The PDK used here is ASAP7 with modified .lib files: the timing, capacitance and power values were changed, while the .lef, .gds and wire RC files are unchanged. All results below are for the modified .lib, and differ from what the original PDK gives.

[src/rtl/oam_dma_ctrl.sv]
// oam_dma_ctrl: sprite OAM DMA, halts the CPU and copies page $XX00-$XXFF to OAMDATA
// Ports: CPU_CLK/CPU_RESET clock and sync active-high reset;
//   cpu_addr/cpu_wdata/cpu_rw_n snooped CPU bus cycle; dma_rdata bus read data;
//   cpu_halt CPU stall; dma_bus_en bus mux select; dma_addr/dma_rw_n/dma_wdata DMA bus cycle;
//   dma_done one-cycle pulse after the last OAMDATA write
module oam_dma_ctrl #(
  parameter logic [15:0] TRIGGER_ADDR = 16'h4014,
  parameter logic [15:0] OAMDATA_ADDR = 16'h2004,
  parameter int          XFER_LEN     = 256
) (
  input  logic        CPU_CLK,
  input  logic        CPU_RESET,
  input  logic [15:0] cpu_addr,
  input  logic [7:0]  cpu_wdata,
  input  logic        cpu_rw_n,
  input  logic [7:0]  dma_rdata,
  output logic        cpu_halt,
  output logic        dma_bus_en,
  output logic [15:0] dma_addr,
  output logic        dma_rw_n,
  output logic [7:0]  dma_wdata,
  output logic        dma_done
);
  typedef enum logic [2:0] {IDLE, HALT, ALIGN, READ, WRITE} state_t;
  state_t r_state, w_nxt;
  logic r_cyc_odd, w_trig, w_last;
  logic [7:0] r_page, r_idx, r_data, w_page, w_idx, w_data;
  always_comb begin
    w_trig = r_state == IDLE && cpu_addr == TRIGGER_ADDR && !cpu_rw_n;
    w_last = r_state == WRITE && r_idx == 8'(XFER_LEN - 1);
    // HALT with cyc_odd=1 means the next cycle is even, so reads can start immediately
    w_nxt  = r_state == IDLE  ? (w_trig ? HALT : IDLE) :
             r_state == HALT  ? (r_cyc_odd ? READ : ALIGN) :
             r_state == ALIGN ? READ :
             r_state == READ  ? WRITE :
             (w_last ? IDLE : READ);
    w_page = w_trig ? cpu_wdata : r_page;
    w_idx  = w_trig ? 8'h00 : (r_state == WRITE && !w_last) ? r_idx + 8'd1 : r_idx;
    w_data = r_state == READ ? dma_rdata : r_data;
  end
  // outputs are registered from the next state so they line up with r_state
  always_ff @(posedge CPU_CLK) begin
    if (CPU_RESET) begin
      r_state    <= IDLE;
      r_cyc_odd  <= 1'b0;
      r_page     <= 8'h00;
      r_idx      <= 8'h00;
      r_data     <= 8'h00;
      cpu_halt   <= 1'b0;
      dma_bus_en <= 1'b0;
      dma_addr   <= 16'h0000;
      dma_rw_n   <= 1'b1;
      dma_wdata  <= 8'h00;
      dma_done   <= 1'b0;
    end else begin
      r_state    <= w_nxt;
      r_cyc_odd  <= ~r_cyc_odd;
      r_page     <= w_page;
      r_idx      <= w_idx;
      r_data     <= w_data;
      cpu_halt   <= w_nxt != IDLE;
      dma_bus_en <= w_nxt != IDLE;
      dma_addr   <= w_nxt == READ ? {w_page, w_idx} : w_nxt == WRITE ? OAMDATA_ADDR : 16'h0000;
      dma_rw_n   <= w_nxt != WRITE;
      dma_wdata  <= w_nxt == WRITE ? w_data : 8'h00;
      dma_done   <= w_last;
    end
  end
endmodule

[config.mk]
export PLATFORM = asap7
export DESIGN_NAME = oam_dma_ctrl
export DESIGN_NICKNAME = d
export VERILOG_FILES = /design/src/rtl/oam_dma_ctrl.sv
export SDC_FILE = /design/constraint.sdc
export NUM_CORES = 1
export LEC_CHECK = 0
export BC_NLDM_LIB_FILES = /design/modified/asap7sc7p5t_AO_RVT_FF_nldm_211120.lib /design/modified/asap7sc7p5t_INVBUF_RVT_FF_nldm_220122.lib /design/modified/asap7sc7p5t_OA_RVT_FF_nldm_211120.lib /design/modified/asap7sc7p5t_SIMPLE_RVT_FF_nldm_211120.lib /design/modified/asap7sc7p5t_SEQ_RVT_FF_nldm_220123.lib
export BUFFER_PORTS_ARGS = -buffer_cell BUFx2_ASAP7_75t_R
export CAP_MARGIN = 20
export CORE_MARGIN = 1.2
export CORE_UTILIZATION = 46
export CORNER = BC
export CTS_CLUSTER_SIZE = 12
export DETAILED_ROUTE_END_ITERATION = 8
export HOLD_SLACK_MARGIN = 8.0
export PLACE_DENSITY_LB_ADDON = 0.08
export SYNTH_ARGS = -nofsm -noshare
export SYNTH_HDL_FRONTEND = slang
export SYNTH_SLANG_ARGS = --single-unit
[constraint.sdc]
# times in ps, capacitances in fF
create_clock -name CPU_CLK -period 180 [get_ports CPU_CLK]
set_input_delay 36 -clock CPU_CLK [delete_from_list [all_inputs] [get_ports CPU_CLK]]
set_output_delay 36 -clock CPU_CLK [all_outputs]
set_load 2 [all_outputs]
[asap7_excerpts/config.mk]
# From asap7/config.mk (excerpt)
# The design's config.mk overrides what is set with ?=.
export DONT_USE_CELLS          = *x1p*_ASAP7* *xp*_ASAP7*
export DONT_USE_CELLS          += SDF* ICG*
export IO_PLACER_H             ?= M4
export IO_PLACER_V             ?= M5
export PLACE_DENSITY ?= 0.60
export MIN_ROUTING_LAYER       ?= M2
export MIN_CLK_ROUTING_LAYER   ?= M4
export MAX_ROUTING_LAYER       ?= M7
[asap7_excerpts/tech.lef]
# From asap7/lef/asap7_tech_1x_201209.lef (excerpt)
LAYER M1
  TYPE ROUTING ;
  DIRECTION VERTICAL ;
  PITCH 0.036 ;
  WIDTH 0.018 ;
END M1
LAYER M2
  TYPE ROUTING ;
  DIRECTION HORIZONTAL ;
  WIDTH 0.018 ;
  PITCH 0.045 0.036 ;
END M2
LAYER M3
  TYPE ROUTING ;
  DIRECTION VERTICAL ;
  PITCH 0.036 ;
  WIDTH 0.018 ;
END M3
LAYER M4
  TYPE ROUTING ;
  DIRECTION HORIZONTAL ;
  PITCH 0.048 ;
  WIDTH 0.024 ;
END M4
LAYER M5
  TYPE ROUTING ;
  DIRECTION VERTICAL ;
  PITCH 0.048 ;
  WIDTH 0.024 ;
END M5
LAYER M6
  TYPE ROUTING ;
  DIRECTION HORIZONTAL ;
  PITCH 0.064 ;
  WIDTH 0.032 ;
END M6
LAYER M7
  TYPE ROUTING ;
  DIRECTION VERTICAL ;
  PITCH 0.064 ;
  WIDTH 0.032 ;
  TYPE ROUTING ;
  DIRECTION VERTICAL ;
END M7
# From asap7/lef/asap7sc7p5t_28_R_1x_220121a.lef (excerpt)
SITE asap7sc7p5t
  CLASS CORE ;
  SIZE 0.054 BY 0.270 ;
END asap7sc7p5t
[asap7_excerpts/setRC.tcl]
# From asap7/setRC.tcl (excerpt)
# kohm/um and fF/um, for estimates until the routed wires are extracted.
set_layer_rc -layer M2 -resistance 4.62311E-02 -capacitance 1.84542E-01
set_layer_rc -layer M3 -resistance 3.63251E-02 -capacitance 1.53955E-01
set_layer_rc -layer M4 -resistance 2.03083E-02 -capacitance 1.89434E-01
set_layer_rc -layer M5 -resistance 1.93005E-02 -capacitance 1.71593E-01
set_layer_rc -layer M6 -resistance 1.18619E-02 -capacitance 1.76146E-01
set_layer_rc -layer M7 -resistance 1.25311E-02 -capacitance 1.47030E-01
set_wire_rc -signal -resistance 3.23151E-02 -capacitance 1.73323E-01
set_wire_rc -clock -resistance 5.13971E-02 -capacitance 1.44549E-01
[asap7_excerpts/modified/cells.lib]
/* modified .lib: these are not the original PDK's values */
/* An excerpt, not the whole library; the values are the modified ones that the flow read. It holds,
   for a selection of cell families, the type with the most total area after synthesis. It also
   covers part of the worst setup path after layout. Some of that path's arcs have their delay
   table, with only the index points near the path's slews and loads. The other tables are samples,
   cut to their first index points. Units and nominal conditions, the same in each file, are given
   once. Other cells, attributes and tables are omitted. */
/* /design/modified/asap7sc7p5t_AO_RVT_FF_nldm_211120.lib (modified) */
library (asap7sc7p5t_AO_RVT_FF_nldm_211120) {
  delay_model : table_lookup;
  capacitive_load_unit (1,ff);
  leakage_power_unit : "1pW";
  time_unit : "1ps";
  voltage_unit : "1V";
  nom_voltage : 0.77;
  lu_table_template (delay_template_7x7_x1) {
    variable_1 : input_net_transition;
    variable_2 : total_output_net_capacitance;
  }
  cell (AOI21x1_ASAP7_75t_R) {
    area : 0.11664;
    leakage_power () {
      value : 60.5944;
    }
    pin (Y) {
      direction : output;
      function : "(!A1 * !B) + (!A2 * !B)";
      timing () {
        related_pin : "A1";
        timing_sense : negative_unate;
        timing_type : combinational;
        cell_rise (delay_template_7x7_x1) {
          index_1 ("5, 10, 20");
          index_2 ("0.36, 0.72, 1.44");
          values ( \
            "4.59547, 5.39336, 6.91364", \
            "5.31943, 6.20645, 7.75305", \
            "6.30993, 7.33129, 9.15476" \
          );
        }
      }
    }
    pin (A1) {
      direction : input;
      capacitance : 1.153;
    }
    pin (A2) {
      direction : input;
      capacitance : 1.01349;
    }
    pin (B) {
      direction : input;
      capacitance : 1.15471;
    }
  }
}
/* /design/modified/asap7sc7p5t_INVBUF_RVT_FF_nldm_220122.lib (modified) */
library (asap7sc7p5t_INVBUF_RVT_FF_nldm_211120) {
  lu_table_template (delay_template_7x7_x1) {
    variable_1 : input_net_transition;
    variable_2 : total_output_net_capacitance;
  }
  power_lut_template (power_template_7x7_x1) {
    variable_1 : input_transition_time;
    variable_2 : total_output_net_capacitance;
  }
  cell (BUFx3_ASAP7_75t_R) {
    area : 0.08748;
    leakage_power () {
      value : 83.4976;
    }
    pin (Y) {
      direction : output;
      function : "A";
      timing () {
        related_pin : "A";
        timing_sense : positive_unate;
        timing_type : combinational;
        cell_rise (delay_template_7x7_x1) {
          index_1 ("5, 10");
          index_2 ("1.44, 2.88");
          values ( \
            "11.0191, 12.6072", \
            "12.4714, 14.0387" \
          );
        }
      }
    }
    pin (A) {
      direction : input;
      capacitance : 0.735124;
    }
  }
  cell (INVx1_ASAP7_75t_R) {
    area : 0.04374;
    leakage_power () {
      value : 22.179;
    }
    pin (Y) {
      direction : output;
      function : "!A";
      timing () {
        related_pin : "A";
        timing_sense : negative_unate;
        timing_type : combinational;
        cell_rise (delay_template_7x7_x1) {
          index_1 ("5, 10");
          index_2 ("0.72, 1.44, 2.88");
          values ( \
            "4.58177, 6.32393, 9.73535", \
            "5.88563, 7.80744, 11.2035" \
          );
        }
      }
      internal_power () {
        related_pin : "A";
        rise_power (power_template_7x7_x1) {
          index_1 ("5, 10");
          index_2 ("0.72, 1.44");
          values ( \
            "0.0843016, 0.0868228", \
            "0.0811679, 0.0826853" \
          );
        }
      }
    }
    pin (A) {
      direction : input;
      capacitance : 0.806785;
    }
  }
}
/* /design/modified/asap7sc7p5t_OA_RVT_FF_nldm_211120.lib (modified) */
library (asap7sc7p5t_OA_RVT_FF_nldm_211120) {
  lu_table_template (delay_template_7x7_x1) {
    variable_1 : input_net_transition;
    variable_2 : total_output_net_capacitance;
  }
  power_lut_template (power_template_7x7_x1) {
    variable_1 : input_transition_time;
    variable_2 : total_output_net_capacitance;
  }
  cell (OA211x2_ASAP7_75t_R) {
    area : 0.11664;
    leakage_power () {
      value : 67.0207;
    }
    pin (Y) {
      direction : output;
      function : "(A1 * B * C) + (A2 * B * C)";
      timing () {
        related_pin : "A1";
        timing_sense : positive_unate;
        timing_type : combinational;
        cell_rise (delay_template_7x7_x1) {
          index_1 ("5, 10");
          index_2 ("1.44, 2.88, 5.76");
          values ( \
            "13.3577, 15.348, 18.6352", \
            "14.3373, 16.2616, 19.5646" \
          );
        }
      }
      internal_power () {
        related_pin : "C";
        when : "(!A1 * A2 * B)";
        rise_power (power_template_7x7_x1) {
          index_1 ("5, 10, 20");
          index_2 ("1.44, 2.88");
          values ( \
            "0.232196, 0.238266", \
            "0.230043, 0.235908", \
            "0.22737, 0.232325" \
          );
        }
      }
    }
    pin (A1) {
      direction : input;
      capacitance : 0.470814;
    }
    pin (A2) {
      direction : input;
      capacitance : 0.496265;
    }
    pin (B) {
      direction : input;
      capacitance : 0.380205;
    }
    pin (C) {
      direction : input;
      capacitance : 0.389117;
    }
  }
}
/* /design/modified/asap7sc7p5t_SIMPLE_RVT_FF_nldm_211120.lib (modified) */
library (asap7sc7p5t_SIMPLE_RVT_FF_nldm_250407) {
  lu_table_template (delay_template_7x7) {
    variable_1 : input_net_transition;
    variable_2 : total_output_net_capacitance;
  }
  cell (AND2x2_ASAP7_75t_R) {
    area : 0.08748;
    cell_leakage_power : 40.2114;
    leakage_power () {
      value : 40.2114;
    }
    pin (Y) {
      direction : output;
      function : "(A * B)";
    }
    pin (A) {
      direction : input;
      capacitance : 0.554216;
    }
    pin (B) {
      direction : input;
      capacitance : 0.565471;
    }
  }
  cell (AND3x1_ASAP7_75t_R) {
    area : 0.08748;
    pin (Y) {
      direction : output;
      function : "(A * B * C)";
      timing () {
        related_pin : "C";
        timing_sense : positive_unate;
        timing_type : combinational;
        cell_rise (delay_template_7x7) {
          index_1 ("5, 10");
          index_2 ("0.72, 1.44");
          values ( \
            "16.9631, 19.542", \
            "17.626, 20.2003" \
          );
        }
      }
    }
    pin (A) {
      direction : input;
      capacitance : 0.640256;
    }
    pin (B) {
      direction : input;
      capacitance : 0.600198;
    }
    pin (C) {
      direction : input;
      capacitance : 0.632509;
    }
  }
  cell (NAND2x1_ASAP7_75t_R) {
    area : 0.08748;
    cell_leakage_power : 45.2741;
    leakage_power () {
      value : 45.2741;
    }
    pin (Y) {
      direction : output;
      function : "(!A) + (!B)";
      timing () {
        related_pin : "A";
        timing_sense : negative_unate;
        timing_type : combinational;
        cell_rise (delay_template_7x7) {
          index_1 ("5, 10, 20");
          index_2 ("0.72, 1.44");
          values ( \
            "6.66925, 8.39119", \
            "8.07882, 9.81105", \
            "10.5731, 12.6342" \
          );
        }
      }
    }
    pin (A) {
      direction : input;
      capacitance : 1.0574;
    }
    pin (B) {
      direction : input;
      capacitance : 1.05894;
    }
  }
  cell (NOR2x1_ASAP7_75t_R) {
    area : 0.08748;
    cell_leakage_power : 30.7348;
    leakage_power () {
      value : 30.7348;
    }
    pin (Y) {
      direction : output;
      function : "(!A * !B)";
      timing () {
        related_pin : "A";
        timing_sense : negative_unate;
        timing_type : combinational;
        cell_rise (delay_template_7x7) {
          index_1 ("5, 10, 20");
          index_2 ("0.72, 1.44, 2.88");
          values ( \
            "5.07968, 6.49394, 9.26006", \
            "5.9921, 7.4515, 10.2315", \
            "7.16759, 8.9076, 11.9966" \
          );
        }
      }
    }
    pin (A) {
      direction : input;
      capacitance : 1.18749;
    }
    pin (B) {
      direction : input;
      capacitance : 1.20357;
    }
  }
  cell (OR3x1_ASAP7_75t_R) {
    area : 0.08748;
    pin (Y) {
      direction : output;
      function : "(A) + (B) + (C)";
      timing () {
        related_pin : "C";
        timing_sense : positive_unate;
        timing_type : combinational;
        cell_fall (delay_template_7x7) {
          index_1 ("10, 20");
          index_2 ("1.44, 2.88, 5.76");
          values ( \
            "21.8067, 25.8094, 32.7527", \
            "23.3961, 27.4007, 34.35" \
          );
        }
      }
    }
    pin (A) {
      direction : input;
      capacitance : 0.614473;
    }
    pin (B) {
      direction : input;
      capacitance : 0.576396;
    }
    pin (C) {
      direction : input;
      capacitance : 0.607492;
    }
  }
  cell (OR4x1_ASAP7_75t_R) {
    area : 0.10206;
    cell_leakage_power : 53.9492;
    leakage_power () {
      value : 53.9492;
    }
    pin (Y) {
      direction : output;
      function : "(A) + (B) + (C) + (D)";
    }
    pin (A) {
      direction : input;
      capacitance : 0.617514;
    }
    pin (B) {
      direction : input;
      capacitance : 0.576826;
    }
    pin (C) {
      direction : input;
      capacitance : 0.575594;
    }
    pin (D) {
      direction : input;
      capacitance : 0.592616;
    }
  }
  cell (XOR2x2_ASAP7_75t_R) {
    area : 0.16038;
    cell_leakage_power : 77.2828;
    leakage_power () {
      value : 77.2828;
    }
    pin (Y) {
      direction : output;
      function : "(A * !B) + (!A * B)";
      timing () {
        related_pin : "B";
        timing_sense : non_unate;
        timing_type : combinational;
        cell_rise (delay_template_7x7) {
          index_1 ("10, 20");
          index_2 ("1.44, 2.88, 5.76");
          values ( \
            "23.8686, 26.3367, 30.5377", \
            "26.6512, 29.1172, 33.3203" \
          );
        }
      }
    }
    pin (A) {
      direction : input;
      capacitance : 1.05558;
    }
    pin (B) {
      direction : input;
      capacitance : 1.14664;
    }
  }
}
/* /design/modified/asap7sc7p5t_SEQ_RVT_FF_nldm_220123.lib (modified) */
library (asap7sc7p5t_SEQ_RVT_FF_nldm_220123) {
  lu_table_template (delay_template_7x7) {
    variable_1 : input_net_transition;
    variable_2 : total_output_net_capacitance;
  }
  power_lut_template (passive_power_template_7x1) {
    variable_1 : input_transition_time;
  }
  cell (DFFHQNx1_ASAP7_75t_R) {
    area : 0.2916;
    leakage_power () {
      value : 82.8839;
    }
    pin (QN) {
      direction : output;
      function : "IQN";
      timing () {
        related_pin : "CLK";
        timing_sense : non_unate;
        timing_type : rising_edge;
        cell_fall (delay_template_7x7) {
          index_1 ("20, 40, 80");
          index_2 ("1.44, 2.88");
          values ( \
            "35.2291, 40.3083", \
            "38.6798, 43.7578", \
            "43.2328, 48.308" \
          );
        }
      }
    }
    pin (CLK) {
      direction : input;
      capacitance : 0.673393;
      internal_power () {
        when : "(!D * !QN)";
        fall_power (passive_power_template_7x1) {
          index_1 ("5, 10");
          values ( \
            "0.532855, 0.528554" \
          );
        }
      }
    }
    pin (D) {
      direction : input;
      capacitance : 0.801542;
    }
    ff (IQN,IQNN) {
      clocked_on : "CLK";
      next_state : "!D";
    }
  }
}
Results with the modified .lib:
Use of the excerpt's cells after synthesis:

Cells by type
* DFFHQNx1: number 47, total area 13.705 um2
* INVx1: number 39, total area 1.706 um2
* OA211x2: number 14, total area 1.633 um2
* AND2x2: number 17, total area 1.487 um2
* BUFx3: number 14, total area 1.225 um2
* NAND2x1: number 11, total area 0.962 um2
* OR4x1: number 7, total area 0.714 um2
* AOI21x1: number 6, total area 0.700 um2
* AND3x1: number 6, total area 0.525 um2
* XOR2x2: number 3, total area 0.481 um2
* NOR2x1: number 5, total area 0.437 um2
* OR3x1: number 5, total area 0.437 um2
* types not in the excerpt (13): number 27, total area 2.916 um2
* all cells: number 201, total area 26.929 um2

Cell delays on the worst setup path of the routed design:

With extracted wires. A load is pins plus wire; the timer also models wire resistance, so a delay can differ from the table's value at that load.

* path type: register to register
* launch clock arrival: 41.4 ps

Arc by arc
* DFFHQNx1: arc CLK to QN, transitions rise to fall, input wire delay 0.0 ps, input transition 35.2 ps, fanout 3, output load 2.65 fF, cell delay 42.0 ps
* OR4x1: arc C to Y, transitions fall to fall, input wire delay 0.3 ps, input transition 21.2 ps, fanout 2, output load 1.42 fF, cell delay 28.8 ps
* OR3x1: arc C to Y, transitions fall to fall, input wire delay 0.1 ps, input transition 12.9 ps, fanout 3, output load 2.20 fF, cell delay 24.2 ps
* OR4x1: arc D to Y, transitions fall to fall, input wire delay 0.3 ps, input transition 15.5 ps, fanout 2, output load 2.01 fF, cell delay 29.8 ps
* XOR2x2: arc B to Y, transitions fall to rise, input wire delay 0.2 ps, input transition 16.1 ps, fanout 2, output load 1.27 fF, cell delay 25.3 ps
* AND3x1: arc C to Y, transitions rise to rise, input wire delay 0.1 ps, input transition 7.9 ps, fanout 1, output load 0.95 fF, cell delay 18.1 ps

* data arrival time: 210.7 ps
* data required time: 213.0 ps
* setup slack: 2.3 ps

Results with the modified .lib:
==> results.tsv <==
metric	value	unit
worst skew pair latency	42	ps
CP arrival	211	ps
CTS clk-pin slew, worst paths	36	ps
CP startpoint kind	register	
final hold vios	0	
final std cells w/o fill	327	
die area	101	sq um
pin count of the biggest net entering global routing	22	
Simple-Gate Fraction of Synth Area	21.3	%
FP Rows	27	
R2R depth	5	
Reg area	13.7	sq um
M2 WL	186	um
Final setup violation count	0	
worst-path fanout max	3	
main combinational cell family by area after synthesis	simple AND/OR/NAND/NOR gates	
placed cell area	32.0	sq um
post-DR wirelength/cell	1.34	um
Yosys Warn Count	1	
vias per cell	5.36	
CP required	213	ps
TritonCTS clock tree	done	
HPWL Detailed	339	um
Worst-Margin Slew	74.7	ps
Clock Skews	4.64	ps
sequential area share after synthesis	50.9	%
FILL cells	285	
Starting Density	48.9	%
number of diodes	0	
Lkg Pwr	13.1	nW
vias in the first global route	1650	
# port buffers	62	
Yosys reg bits	47	
first-pass GRT wire length	712	um
adder-cell area share of the yosys netlist	0	%
total gr overflow	0	
Ports	63	
post-synthesis compound-gate area fraction	11.6	%
vias post-DR	1754	
final RePlAce weighted congestion	0.529	
max-cap violations	0	
CORE AREA	55.1	sq um
WL M3	179	um
P&R area growth vs syn	26.4	%
XOR/XNOR Fraction of Synth Area	2.38	%
crit-path cells	OR4x1, OR3x1, OR4x1, XOR2x2, AND3x1	
die width	10.1	um
share of cells above drive strength 1	51.3	%
Max VDD drop	0.00314	V
CTS H-tree lvls	2	
DR WL M4	53	um
Max-Slew Margin vs Limit	76.6	%
1st-iter DRT viols	31	
cell mode on critical path	OR4x1	
CTS Sinks	47	
Routed Antenna Nets	0	
Slew Viols, Final	0	
nets	307	
RSZ-0062 raised after global routing	no	
hold_ws	12.6	ps
Tightest Hold Check Type	in -> reg	
most frequent cells in the layout	BUFx2 (82), DFFHQNx1 (46), INVx1 (38)	
Routed WL	437	um
crit path capture type	register	
synthesized netlist cell count	201	
Crit Path Category	reg -> reg	
post_cts resized	0	
clk buf depth	2	
slowest cell on the critical path	DFFHQNx1	
Finished Cell Area	34.0	sq um
DRT Pass-1 Iters	3	
area of the multi-input gates	9.58	sq um
Placed Instances	304	
status	complete, no violations	
gr usage total	5.49	%
Final period util	98.7	%
Fmax	5.63	GHz
Mean Syn Cell Area	0.134	sq um
post-synthesis cell area	26.9	sq um
Die Y	10.1	um
PwrDens	15400	nW/um^2
clk root buf	BUFx2	
Period minus WS final	178	ps
Hold Path Cell Cnt	4	
most common library cell in the layout ignoring fill and taps	BUFx2	
Synth cell types	25	
crit-path max cell delay	42	ps
syn nets	236	
remaining routing DRC violations	0	
Inserted Clock Buffers	5	
## sequential cells by signal (all words and copies together), names as in the netlist
| register | count |
|---|---|
| dma_addr | 16 |
| dma_bus_en | 1 |
| dma_done | 1 |
| dma_rw_n | 1 |
| dma_wdata | 8 |
| r_cyc_odd | 1 |
| r_idx | 8 |
| r_page | 8 |
| r_state | 3 |
## synth_stat cells
master	n	area, sq um
AO21x1	2	0.175
AND2x2	17	1.49
AOI21x1	6	0.700
AND4x1	1	0.102
XOR2x2	3	0.481
OA211x2	14	1.63
OR5x1	4	0.467
OR3x1	5	0.437
XNOR2x2	1	0.160
BUFx2	7	0.510
NOR3x1	2	0.321
BUFx4f	1	0.117
OA21x2	3	0.306
INVx1	39	1.71
OR4x2	1	0.117
AO22x2	1	0.146
NAND2x1	11	0.962
BUFx3	14	1.22
BUFx6f	1	0.146
OR4x1	7	0.714
DFFHQNx1	47	13.7
AND3x1	6	0.525
AOI211x1	1	0.175
NOR2x1	5	0.437
OR2x2	2	0.175
## metrics by stage
step / total power, W / util (%) / setup slack, ps / setup TNS (ps)
after floorplan: 0.000304 / - / 1.07 / 0
after global placement: 0.000316 / 58.1 / -1.26 / -13.0
after detailed placement: 0.000316 / 58.1 / -1.79 / -21.0
after CTS: 0.000527 / 61.8 / 3.31 / 0
final: 0.000523 / 61.8 / 2.29 / 0
after global routing: 0.000539 / 61.8 / 0.572 / 0
## final timing paths
path / startpoint / end / slack [ps]
setup / recovery: r_idx[2] / r_idx[6] / 2
hold / removal: cpu_wdata[5] / r_page[5] / 13
setup reg to reg: r_idx[2] / r_idx[6] / 2
hold reg to reg: r_idx[7] / r_idx[7] / 37
## critical path: cells and delay by family, from the launching register on
family,cells,cell delay [ps]
DFF,1,42
and+or+nand+nor,4,101
xor gates and xnor gates,1,25
## report_power, final
group          switching, W  leakage (nW)  internal, W
Sequential      0.000000305          4.26     0.000286
Clock              0.000156         0.465    0.0000579
Combinational     0.0000117          8.33    0.0000115
## per-layer routing
layer | vias up | global-route usage (%) | share of wire, %
M1 | 768 | - | -
M2 | 869 | 11.6 | 43
M3 | 92 | 9.58 | 41
M4 | 25 | 3.69 | 12
M5 | 0 | 2.28 | 4.1
M6 | 0 | 0 | 0
M7 | - | 0 | 0
## final cells by class
cell class | instances | area share (%)
clock inverter | 1 | 0.214
clock buffer | 7 | 2.44
sequential | 47 | 40.3
multi-input combinational | 92 | 28.1
inverter | 39 | 5.05
tap | 54 | 4.63
timing repair buffer | 87 | 19.2
## logic make-up after synthesis
| family | after synthesis |
|---|---|
| DFF | 47 |
| buffers and inverters | 62 |
| and+or+nand+nor | 61 |
| xor gates and xnor gates | 4 |
| AOI/OAI and AO/OA | 27 |
## what timing repair did
action                                  in CTS  in global routing
hold endpoints to repair                    22                  0
endpoints found under the setup margin       0                  0
hold buffers                                15                  0
setup buffers                                0                  0
Power figures use the tool's default switching activity.
